File: src/rtl/div_ctrl.sv
// Execute-stage sequencer wrapping a combinational unsigned divider: takes RISC-V
// DIV/DIVU/REM/REMU, feeds magnitudes, waits a settle window, then fixes signs.
module div_ctrl #(
  parameter int XLEN          = 32,
  parameter int SETTLE_CYCLES = 4,
  parameter int TAG_W         = 5
) (
  input  logic             clk,
  input  logic             rst_n,
  input  logic             flush,
  input  logic             in_valid,
  output logic             in_ready,
  input  logic [1:0]       in_op,
  input  logic [XLEN-1:0]  in_rs1,
  input  logic [XLEN-1:0]  in_rs2,
  input  logic [TAG_W-1:0] in_tag,
  output logic [XLEN-1:0]  div_dividend,
  output logic [XLEN-1:0]  div_divisor,
  input  logic [XLEN-1:0]  div_quotient,
  input  logic [XLEN-1:0]  div_remainder,
  output logic             out_valid,
  input  logic             out_ready,
  output logic [XLEN-1:0]  out_result,
  output logic [TAG_W-1:0] out_tag
);

  localparam logic [1:0] S_IDLE = 2'd0;
  localparam logic [1:0] S_CALC = 2'd1;
  localparam logic [1:0] S_DONE = 2'd2;

  localparam int CNT_W = (SETTLE_CYCLES > 1) ? $clog2(SETTLE_CYCLES) : 1;
  localparam logic [CNT_W-1:0] CNT_INIT = CNT_W'(SETTLE_CYCLES - 1);
  localparam logic [XLEN-1:0]  INT_MIN  = {1'b1, {(XLEN-1){1'b0}}};

  logic [1:0]       state_q, state_d;
  logic [CNT_W-1:0] cnt_q, cnt_d;
  logic [1:0]       op_q, op_d;
  logic [TAG_W-1:0] tag_q, tag_d;
  logic             sign_a_q, sign_a_d, sign_b_q, sign_b_d;
  logic [XLEN-1:0]  dvd_q, dvd_d, dvs_q, dvs_d;
  logic [XLEN-1:0]  res_q, res_d;

  // op[0] = unsigned, op[1] = remainder
  logic            in_signed, in_rem, in_sa, in_sb, in_div0, in_ovf;
  logic [XLEN-1:0] in_mag_a, in_mag_b, in_special, fix_res;

  always_comb begin
    in_signed  = ~in_op[0];
    in_rem     = in_op[1];
    in_sa      = in_signed & in_rs1[XLEN-1];
    in_sb      = in_signed & in_rs2[XLEN-1];
    in_mag_a   = in_sa ? (XLEN'(0) - in_rs1) : in_rs1;
    in_mag_b   = in_sb ? (XLEN'(0) - in_rs2) : in_rs2;
    in_div0    = (in_rs2 == '0);
    in_ovf     = in_signed && (in_rs1 == INT_MIN) && (in_rs2 == '1);
    if (in_div0) in_special = in_rem ? in_rs1 : '1;
    else         in_special = in_rem ? '0 : INT_MIN;
  end

  // Sign flags are zero for unsigned ops, so the same negate rule covers all four.
  always_comb begin
    if (op_q[1]) fix_res = sign_a_q ? (XLEN'(0) - div_remainder) : div_remainder;
    else         fix_res = (sign_a_q ^ sign_b_q) ? (XLEN'(0) - div_quotient) : div_quotient;
  end

  always_comb begin
    state_d  = state_q;
    cnt_d    = cnt_q;
    op_d     = op_q;
    tag_d    = tag_q;
    sign_a_d = sign_a_q;
    sign_b_d = sign_b_q;
    dvd_d    = dvd_q;
    dvs_d    = dvs_q;
    res_d    = res_q;
    case (state_q)
      S_IDLE: begin
        if (in_valid) begin
          op_d     = in_op;
          tag_d    = in_tag;
          sign_a_d = in_sa;
          sign_b_d = in_sb;
          dvd_d    = in_mag_a;
          dvs_d    = in_mag_b;
          if (in_div0 || in_ovf) begin
            res_d   = in_special;
            state_d = S_DONE;
          end else begin
            cnt_d   = CNT_INIT;
            state_d = S_CALC;
          end
        end
      end
      S_CALC: begin
        if (cnt_q == '0) begin
          res_d   = fix_res;
          state_d = S_DONE;
        end else begin
          cnt_d = cnt_q - 1'b1;
        end
      end
      S_DONE: if (out_ready) state_d = S_IDLE;
      default: state_d = S_IDLE;
    endcase
    if (flush) begin
      state_d = S_IDLE;
      cnt_d   = '0;
    end
  end

  always_ff @(posedge clk or negedge rst_n) begin
    if (!rst_n) begin
      state_q  <= S_IDLE;
      cnt_q    <= '0;
      op_q     <= '0;
      tag_q    <= '0;
      sign_a_q <= 1'b0;
      sign_b_q <= 1'b0;
      dvd_q    <= '0;
      dvs_q    <= '0;
      res_q    <= '0;
    end else begin
      state_q  <= state_d;
      cnt_q    <= cnt_d;
      op_q     <= op_d;
      tag_q    <= tag_d;
      sign_a_q <= sign_a_d;
      sign_b_q <= sign_b_d;
      dvd_q    <= dvd_d;
      dvs_q    <= dvs_d;
      res_q    <= res_d;
    end
  end

  assign in_ready     = (state_q == S_IDLE);
  assign out_valid    = (state_q == S_DONE);
  assign div_dividend = dvd_q;
  assign div_divisor  = dvs_q;
  assign out_result   = res_q;
  assign out_tag      = tag_q;

endmodule

File: config.mk
export PLATFORM = ihp-sg13g2
export DESIGN_NAME = div_ctrl
export DESIGN_NICKNAME = d
export VERILOG_FILES = /design/src/rtl/div_ctrl.sv
export SDC_FILE = /design/constraint.sdc
export NUM_CORES = 1
export LEC_CHECK = 0
export BUFFER_PORTS_ARGS = -buffer_cell sg13g2_buf_4
export CORE_UTILIZATION = 49
export DETAILED_ROUTE_END_ITERATION = 10
export PLACE_DENSITY = 0.84
export SYNTH_ARGS = -nofsm -noshare
export SYNTH_HDL_FRONTEND = slang
export SYNTH_SLANG_ARGS = --single-unit
File: constraint.sdc
create_clock -name clk -period 5.6 [get_ports clk]
set_clock_uncertainty 0.05 [all_clocks]
set_input_delay 1.4 -clock clk [delete_from_list [all_inputs] [get_ports clk]]
set_output_delay 1.4 -clock clk [all_outputs]
set_load 0.1 [all_outputs]
-- After elaboration in Yosys (flattened, before gate mapping)
Cells that the tools add are included.
- muxes and demuxes: 23
- bitwise operators: 4
- equal/unequal tests: 12
- reductions and logical operators: 12
- $add $sub $neg: 5
- operator list (operator ; number):
    $mux 32 ; 11
    $sub 1x32->32 const A ; 4
    $eq 32x32->1 const B ; 2
    $pmux 32 s2 ; 1
    $logic_not 32->1 ; 1
    $mux 2 ; 9
    $ne 3x3->1 const B ; 4
    $reduce_and 4->1 ; 2
    $pmux 2 s3 ; 1
    $logic_not 2->1 ; 2
    $ne 2x2->1 const B ; 2
    $pmux 2 s2 ; 1
    $ne 3x2->1 const B ; 1
    $reduce_and 3->1 ; 1
    $reduce_bool 3->1 ; 1
    $and 1x1->1 ; 2
    $eq 2x1->1 const B ; 1
    $eq 2x2->1 const B ; 1
    $logic_and 1x1->1 ; 2
    $ne 2x1->1 const B ; 1
    $reduce_and 2->1 ; 1
    $reduce_bool 2->1 ; 1
    $sub 2x1->2 const B ; 1
    $logic_or 1x1->1 ; 1
    2 further kinds ; 2
- output and inout bits: 103
- logic and storage cells: 65
- flip-flop bits (word level): 109
- bits of input ports: 140

-- Logic depth before layout (Yosys ltp)
Gate-level depths: netlist of run 1.
- word-level depth: 8
- depth in mapped cells: 11
- gate-level depth less buffers: 7

-- Worst setup path after synthesis of run 1
Ideal clock, no wire load.
- path kind: input to register
- start point: input in_rs2[0]
- end point: register res_q[12], in the netlist out_result[12]
- data required time: 5.429 ns
- buffers on the path: 5
- slack: 2.841 ns
- cell stages on the path: 11
- library setup time: 0.121 ns
- arrival: 2.588 ns
- cells stage by stage: buf_2 nor4_2 nand3_1 buf_1 nor3_2 a21o_1 buf_4 a21oi_2 buf_8 buf_8 a21o_1
- word-level cells in the longest chain between the ends: 5
- elaborated cells on any way between the ends: 10
- classes of those cells: eq/ne: 2; mux: 4; reduce/logical: 4
- ends and longest elaborated chain (element ; line ; source):
    from (decl) ; 15 ; input logic [XLEN-1:0] in_rs2,
    $logic_not 32->1 / $eq 32x32->1 (equally long branches) ; 54, 55 ;
    $mux 32 / $logic_and 1x1->1 (equally long branches) ; 56, 55 ;
    $mux 32 / $logic_or 1x1->1 (equally long branches) ; 85 ; if (in_div0 || in_ovf) begin
    $mux 32 / $ne 2x1->1 (equally long branches) ; - ;
    $pmux 32 s2 / $reduce_and 4->1 (equally long branches) ; - ;
    to (signal assigned) ; 131 ; res_q <= res_d;
    to (decl) ; 41 ; logic [XLEN-1:0] res_q, res_d;
Parallel ways exist; a longest one is shown, timed or not. The select of a mux whose other input is x is not followed.
A chain may end at the register's enable or synchronous reset.

-- Worst setup path after layout of run 1
- start point: input in_rs2[1]
- end point: register res_q[1], in the netlist out_result[1]
Same word-level chain as after synthesis.

==> flow_summary.ini, run 1 <==
[worst_setup_path]
worstPathArrival_ps = 3140
path_depth = 10
crit_family = simple AND/OR/NAND/NOR gates
crit_path_start = in_rs2[1]
worstPathRequired_ps = 5710
reg2regPathDepth = 9
ff2ff_setup_slack_ps = 3780
cp_slowest_cell = nand3_1
critPathBufInv = 4
cp_cell_sequence = buf_4 -> nor4_2 -> nand3_1 -> nor3_2 -> a21o_1 -> a21oi_2 -> buf_1 -> buf_1 -> buf_1 -> o21ai_1
critPathMaxStageDelay_ps = 350
reg2reg_to = div_divisor[9]
worstSetupPathType = input pin to flop
worstReg2RegStart = state_q[0]
crit_path_end = out_result[1]
cpMostUsedCell = buf_1
start_kind = input pin
crit_path_end_kind = flop
critPathMaxFanout = 8

[detailed_routing]
wl_um = 33800
vias_per_cell = 6.12
drc = 0
wire_per_inst_um = 29.2
drtIter0Drc = 372
vias = 7101
first_pass_iters = 4
drtAntennaViolNets = 0

[global_routing]
grt_usage_pct = 11.3
grt_max_degree = 17
antenna_found_initial = 0
grt_overflow = 0
grt_pass1_vias = 7319
grt_pass1_wl_um = 51100

[floorplanning]
ios = 243
fp.dieH_um = 199
die-area_um2 = 39800
core.rowCount = 43
nWellTaps = 0
core_area_um2 = 26600
die_x_um = 199
start_util_pct = 49.8

[clocking]
clock_latency_ps = 290
cts_tree = done
htree_num_levels = 4
numCtsBuffers = 17
path_clk_slew_ps = 30
cts_resized = 0
clockRootBuffer = buf_8
cts_setup_buffers = 0
holdBufCountCts = 0
clk_path_buf_depth = 2
clock-sinks = 108

[cells_and_area]
nets = 1298
postLayoutCellArea_um2 = 17400
area_growth_syn_to_layout_pct = 31.3
final_util_pct = 65.3
fill_cells = 1351
drive_gt1_share_pct = 23.4
antenna_cells = 0

[timing]
rsz0062_at_grt = no
maxSlewHeadroom_pct = 83.5
period_share_pct = 54.1
finalSetupTns_ps = 0
fmax_mhz = 330
max_slew.worst_pin.slew_ps = 415
hold_viol = 0
layout_min_cycle_time_ps = 3030
fin_hold_ws_ps = 234
drv_fanout = 1
finalMaxSlewViolations = 0
setup-violations-final = 0

[yosys]
synth.avg_cell_area_um2 = 14.9
syn_area_um2 = 13200
ys_ff_latch = 108
syn-instance-count = 890
yosysUniqueCellTypes = 35
yosysWarningCount = 1
syn-num-nets = 1030
ys_seq_area_share_pct = 40.0

[status]
violations = max-fanout violations
status = finished with violations

[job]
max_cap_violations = 0

[power]
power_mw = 3.68
vdd_drop_max_uv = 2350
power_density_nw_per_um2 = 212
power.leakage_nw = 708

[place]
dpl_cell_area_um2 = 16600
place_congestion = 0.587
dp_hpwl_um = 28800
port_buffers = 242

[min_path]
hp-class = flop to flop
-- metal layers --
| layer | global-route usage (%) | vias to the layer above | wire length (µm) |
|---|---|---|---|
| Metal5 | 0 | - | 0 |
| Metal4 | 0.201 | 0 | 834 |
| Metal1 | - | 3694 | - |
| Metal2 | 27.0 | 3265 | 17000 |
| Metal3 | 18.9 | 142 | 16000 |
-- layout by cell type, fill, tap and decap left out, types with 27 or more instances in the layout --
cell / instances
a21oi_1: 50
dfrbpq_1: 108
xor2_1: 53
o21ai_1: 142
nand2_1: 108
nor2_1: 57
buf_4: 242
xnor2_1: 71
inv_1: 33
buf_1: 75
nor3_1: 27
-- sequential cells by signal, summed over array words and instances (netlist names) --
signal,flops
cnt_q,2
div_dividend,32
div_divisor,32
op_q,1
out_result,32
out_tag,5
sign_a_q,1
sign_b_q,1
state_q,2
-- worst min-delay path, stage by stage (launching register included) --
cell and delay, ps:
dfrbpq_1 180, nand2_1 40, o21ai_1 40
-- Yosys cell counts (all sizes together) --
cell type | number | area (µm²)
a21o | 16 | 203
a21oi | 51 | 468
a221oi | 19 | 276
a22oi | 18 | 195
and2 | 5 | 45.4
and4 | 1 | 14.5
buf | 68 | 686
dfrbpq | 108 | 5290
inv | 29 | 158
mux2 | 10 | 181
nand2 | 109 | 795
nand2b | 19 | 172
nand3 | 5 | 45.4
nand3b | 3 | 38.1
nand4 | 13 | 142
nor2 | 59 | 435
nor2b | 9 | 81.6
nor3 | 29 | 278
nor4 | 22 | 294
o21ai | 142 | 1290
or2 | 15 | 138
or3 | 10 | 127
or4 | 6 | 88.9
xnor2 | 71 | 1030
xor2 | 53 | 769
-- logic make-up (layout without fill, tap and decap cells) --
group / Yosys count / count (layout) / share of synthesized area, %
buffers and inverters: 97 / 367 / 6.37
flip-flops: 108 / 108 / 40.0
AO/OA/AOI/OAI: 246 / 246 / 18.4
AND/OR/NAND/NOR: 305 / 305 / 20.3
multiplexers: 10 / 10 / 1.37
XOR/XNOR: 124 / 124 / 13.6
-- worst min-delay path by stage --
stage                     slack (ps)       startpoint         endpoint  cells after the start
after floorplan                  220       state_q[1]       state_q[0]                      1
after global placement           220  div_divisor[11]  div_divisor[11]                      2
after detailed placement         230   div_divisor[8]   div_divisor[8]                      2
after CTS                        240  div_divisor[15]  div_divisor[15]                      2
after global routing             250   div_divisor[3]   div_divisor[3]                      2
final                            230  div_divisor[26]  div_divisor[26]                      2
-- per-stage QoR --
stage | std cells | setup slack, ps
final | 1160 | 2570
after global routing | 1160 | 2440
after CTS | 1160 | 2610
after detailed placement | 1139 | 2290
after global placement | 1139 | 2350
after floorplan | 890 | 2840
-- report_power, final --
| part | internal (mW) | switching [mW] |
|---|---|---|
| clock | 0.430 | 0.218 |
| combinational | 0.451 | 1.13 |
| sequential | 1.35 | 0.0979 |
| total | 2.23 | 1.45 |
-- cell type report --
class	instances	area, µm²	area share, %
Clock buffer	17	749	4.31
Clock inverter	4	21.8	0.125
Inverter	29	158	0.908
Multi-Input combinational cell	685	7110	40.9
Sequential cell	108	5290	30.4
Timing Repair Buffer	317	4060	23.3
Power figures use the tool's default switching activity.
==> inputs of run 2 (changes only) <==
==> constraint.sdc (replaced) <==
create_clock -name clk -period 3.1 [get_ports clk]
set_clock_uncertainty 0.05 [all_clocks]
set_input_delay 0.775 -clock clk [delete_from_list [all_inputs] [get_ports clk]]
set_output_delay 0.775 -clock clk [all_outputs]
set_load 0.1 [all_outputs]
==> run 2 against run 1 <==
The flow still finishes with violations (max-fanout violations). Die area did not move. Clock power rose by 82%. Sequential power rose by 81%. Sequential share of layout area barely moved. Critical path depth did not move. Combinational power rose by 81%. First-iteration DRC count rose by 7.8%. Count of clock-buffer cells in the layout did not move. Cell area barely moved.
==> flow_summary.ini, run 2 (same netlist as run 1, synthesis figures left out) <==
[timing]
rsz0062_at_grt = no
maxSlewHeadroom_pct = 83.3
max_slew.worst_pin.slew_ps = 420
period_share_pct = 76.5
fmax_mhz = 422
fin_ws_ps = 730
fin_hold_ws_ps = 233
hold_viol = 0
finalMaxSlewViolations = 0
layout_min_cycle_time_ps = 2370
finalSetupTns_ps = 0
setup-violations-final = 0
drv_fanout = 1

[detailed_routing]
wire_per_inst_um = 29.2
drc = 0
wl_metal2_um = 16600
dr_wl_metal3_um = 16300
wl_metal4_um = 1060
drtAntennaViolNets = 0
drtIter0Drc = 401
vias = 7221
first_pass_iters = 4
top_layer_used = Metal5
wl_um = 33900
vias_per_cell = 6.21

[status]
violations = max-fanout violations
status = finished with violations

[clocking]
htree_num_levels = 4
clockRootBuffer = buf_8
clock_latency_ps = 290
cts_resized = 0
holdBufCountCts = 0
numCtsBuffers = 17
clk_path_buf_depth = 2
path_clk_slew_ps = 30
cts_setup_buffers = 0
cts_tree = done
clock-sinks = 108

[cells_and_area]
area_growth_syn_to_layout_pct = 31.4
antenna_cells = 0
drive_gt1_share_pct = 23.5
final_cell_mix = buf_4, o21ai_1, nand2_1, dfrbpq_1, buf_1
postLayoutCellArea_um2 = 17400
final_common_cell = buf_4
nets = 1300

[worst_setup_path]
worstPathRequired_ps = 3230
crit_path_start = in_rs2[11]
worstPathArrival_ps = 2500
start_kind = input pin
worstSetupPathType = input pin to flop
worstReg2RegStart = state_q[0]
crit_path_end_kind = flop
critPathMaxFanout = 8

[floorplanning]
ios = 243
core.rowCount = 43
die-area_um2 = 39800
die_x_um = 199
core_area_um2 = 26600
fp.dieH_um = 199
nWellTaps = 0
start_util_pct = 49.8

[place]
dpl_cell_area_um2 = 16600
dp_slack_ps = 470
dp_hpwl_um = 28700
place_congestion = 0.598
port_buffers = 242

[global_routing]
antenna_found_initial = 0
grt_max_degree = 17
grt_usage_pct = 11.3
grt_pass1_wl_um = 51500
grt_overflow = 0
grt_pass1_vias = 7433

[power]
pwr-share-comb_pct = 43.0
power_density_nw_per_um2 = 382
vdd_drop_max_uv = 10900
swShare_pct = 39.3
p_clk_share_pct = 17.7
p_switching_mw = 2.62
power.leakage_nw = 710
power_frac_seq_pct = 39.3
p_int_mw = 4.04

[job]
max_cap_violations = 0

[min_path]
holdCritStartpoint = div_dividend[4]
hp-class = flop to flop
## run 2: cell count changes in the layout (fill, tap and decap cells not counted), sizes merged
| cell | delta |
|---|---|
| buf | +2 |
## run 2: power groups by stage
stage                     sequential [mW]  combinational [mW]  clock (mW)
after floorplan                      3.97               0.638           0
after global placement               2.63                2.84           0
after detailed placement             2.63                2.87           0
after CTS                            2.62                2.87        1.19
after global routing                 2.65                2.99        1.24
final                                2.62                2.86        1.18
## run 2: final cells by class
type | count | area (µm²)
Multi-Input combinational cell | 685 | 7110
Sequential cell | 108 | 5290
Clock buffer | 17 | 749
Timing Repair Buffer | 319 | 4070
Clock inverter | 4 | 21.8
Inverter | 29 | 158
Fill cell | 1334 | 9200
## run 2: worst paths after layout
path                              endpoint  slack (ps)  depth (start not counted)
min                        div_dividend[4]         230                          2
min in group asynchronous   out_result[30]         640                          1
max                         out_result[30]         730                         10
max reg2reg                 out_result[30]        1390                          8
max in group asynchronous  div_dividend[2]        1580                          4
min reg2reg                div_dividend[4]         230                          2
## run 2: worst max-delay path, cell delays in order
cell      delay (ps)
buf_4             70
nor4_1           240
nand4_1          290
nor3_2           230
a21o_1           260
buf_1            130
buf_1            170
o21ai_1           80
a221oi_1         130
a21o_1           120
## run 2: routing by layer
layer	vias to the layer above	global-route usage (%)
Metal3	191	19.2
Metal1	3690	-
Metal5	-	0
Metal2	3338	26.4
Metal4	2	0.223
## run 2: through the flow
stage               power, mW  utilization [%]  cells
CTS                      6.69             65.4   1162
global placement         5.47             62.5   1141
global route             6.88             65.4   1162
detailed placement       5.50             62.5   1141
finish                   6.65             65.4   1162
floorplan                4.60                -    890
==> inputs of run 3 (changes only) <==
--- a/config.mk
+++ b/config.mk
@@ -8,7 +8,7 @@
 export BUFFER_PORTS_ARGS = -buffer_cell sg13g2_buf_4
 export CORE_UTILIZATION = 49
 export DETAILED_ROUTE_END_ITERATION = 10
-export PLACE_DENSITY = 0.84
+export PLACE_DENSITY = 0.87
 export SYNTH_ARGS = -nofsm -noshare
 export SYNTH_HDL_FRONTEND = slang
 export SYNTH_SLANG_ARGS = --single-unit
==> constraint.sdc (replaced) <==
create_clock -name clk -period 2 [get_ports clk]
set_clock_uncertainty 0.05 [all_clocks]
set_input_delay 0.5 -clock clk [delete_from_list [all_inputs] [get_ports clk]]
set_output_delay 0.5 -clock clk [all_outputs]
set_load 0.1 [all_outputs]
==> run 3 against run 2 <==
The flow still finishes with violations (max-fanout violations). Sequential power increased by 55%. First-iteration DRC count increased by 23%. Global-route usage increased by 0.45 points. Total power increased by 56%. Critical path type unchanged. Critical endpoint is now out_result[3]. Largest power group unchanged.
==> flow_summary.ini, run 3 (same netlist as run 1, synthesis figures left out) <==
[worst_setup_path]
cpMostUsedCell = buf_4
cp_cell_sequence = buf_4 -> nor4_1 -> and4_1 -> nand4_1 -> nor2_1 -> a21oi_2 -> buf_4 -> buf_1 -> o21ai_1
crit_family = simple AND/OR/NAND/NOR gates
start_kind = input pin
worstPathArrival_ps = 1870
critPathMaxStageDelay_ps = 260
critPathBufInv = 3
worstSetupPathType = input pin to flop
crit_path_end_kind = flop
cp_slowest_cell = nor4_1
critPathMaxFanout = 8
worstPathRequired_ps = 2100

[cells_and_area]
final_cell_mix = buf_4, o21ai_1, nand2_1, dfrbpq_1, buf_1
nets = 1332
final_common_cell = buf_4
antenna_cells = 0
area_growth_syn_to_layout_pct = 33.8
drive_gt1_share_pct = 24.0

[power]
swShare_pct = 39.3
p_clk_share_pct = 17.5
power.leakage_nw = 693
power_frac_seq_pct = 39.2
power_density_nw_per_um2 = 585
power_mw = 10.4
pwr-share-comb_pct = 43.4
p_int_mw = 6.29
vdd_drop_max_uv = 11900
p_switching_mw = 4.08

[place]
dp_hpwl_um = 30100
port_buffers = 242
place_congestion = 0.584

[global_routing]
antenna_found_initial = 0
grt_usage_pct = 11.7
grt_pass1_wl_um = 52800
grt_max_degree = 17
grt_pass1_vias = 7389
grt_overflow = 0

[timing]
drv_fanout = 1
maxSlewHeadroom_pct = 83.2
period_share_pct = 88.5
setup-violations-final = 0
fmax_mhz = 565
rsz0062_at_grt = no
finalSetupTns_ps = 0
layout_min_cycle_time_ps = 1770
finalMaxSlewViolations = 0
hold_viol = 0
fin_hold_ws_ps = 234
max_slew.worst_pin.slew_ps = 420

[floorplanning]
ios = 243
die-area_um2 = 39800
die_x_um = 199
core_area_um2 = 26600
start_util_pct = 49.8
fp.dieH_um = 199
nWellTaps = 0
core.rowCount = 43

[detailed_routing]
drtIter0Drc = 494
drc = 0
wire_per_inst_um = 29.4
drtAntennaViolNets = 0
vias_per_cell = 6.24
wl_um = 35100
first_pass_iters = 5
vias = 7446

[clocking]
cts_setup_buffers = 0
clk_path_buf_depth = 2
clockRootBuffer = buf_8
holdBufCountCts = 0
path_clk_slew_ps = 30
cts_tree = done
numCtsBuffers = 17
htree_num_levels = 4
cts_resized = 0
clock_latency_ps = 300
clock-sinks = 108

[job]
max_cap_violations = 0

[min_path]
hp-class = flop to flop

[status]
status = finished with violations
violations = max-fanout violations
-- run 3: changes by cell type in the layout (fill, tap and decap cells not counted) --
cell	before	now
buf_4	242	248
buf_1	76	94
buf_2	1	7
buf_8	1	3
-- run 3: final timing paths --
kind | start | end | slack [ps] | cells after the start
max | in_rs1[27] | out_result[3] | 230 | 9
max in group asynchronous | rst_n | div_dividend[21] | 1050 | 3
min in group asynchronous | rst_n | out_result[2] | 380 | 1
max reg2reg | sign_a_q | out_result[8] | 500 | 8
min reg2reg | div_divisor[9] | div_divisor[9] | 230 | 2
min | div_divisor[9] | div_divisor[9] | 230 | 2
-- run 3: power by group through the flow --
| stage | clock, mW | sequential [mW] | combinational [mW] |
|---|---|---|---|
| 2_1_floorplan | 0 | 6.15 | 0.988 |
| 3_3_place_gp | 0 | 4.06 | 4.45 |
| 3_5_place_dp | 0 | 4.08 | 4.50 |
| 4_1_cts | 1.85 | 4.06 | 4.51 |
| 5_1_grt | 1.92 | 4.11 | 4.70 |
| 6_report | 1.81 | 4.06 | 4.49 |
-- run 3: per-layer routing --
layer | global-route usage, % | part of all wire [%] | wire [µm] | up-vias
Metal1 | - | - | - | 3768
Metal5 | 0 | 0.043 | 15 | -
Metal2 | 28.8 | 49 | 17200 | 3378
Metal3 | 19.1 | 46 | 16200 | 298
Metal4 | 0.0781 | 5.1 | 1780 | 2
-- run 3: area by class of cell --
type	instances	area (µm²)
clock inverters	4	21.8
fillers	1318	8890
flip-flops and latches	108	5290
multi-input cells	685	7110
inverters	29	158
repair buffers	351	4390
clock buffers	17	749
-- run 3: stage by stage --
step | cells | util, % | setup WS [ps] | area [µm²]
2_1_floorplan | 890 | - | 43.3 | 13200
3_3_place_gp | 1173 | 63.7 | 17.8 | 16900
3_5_place_dp | 1173 | 63.7 | -17.2 | 16900
4_1_cts | 1194 | 66.6 | 288 | 17700
5_1_grt | 1194 | 66.6 | 173 | 17700
6_report | 1194 | 66.6 | 229 | 17700
-- run 3: worst reg2reg max path, stage by stage, from the launching register on --
cell and delay (ps):
dfrbpq_1 220, buf_1 190, buf_1 200, inv_1 160, a21oi_1 110, xnor2_1 90, a21oi_1 120, a22oi_1 100
o21ai_1 120
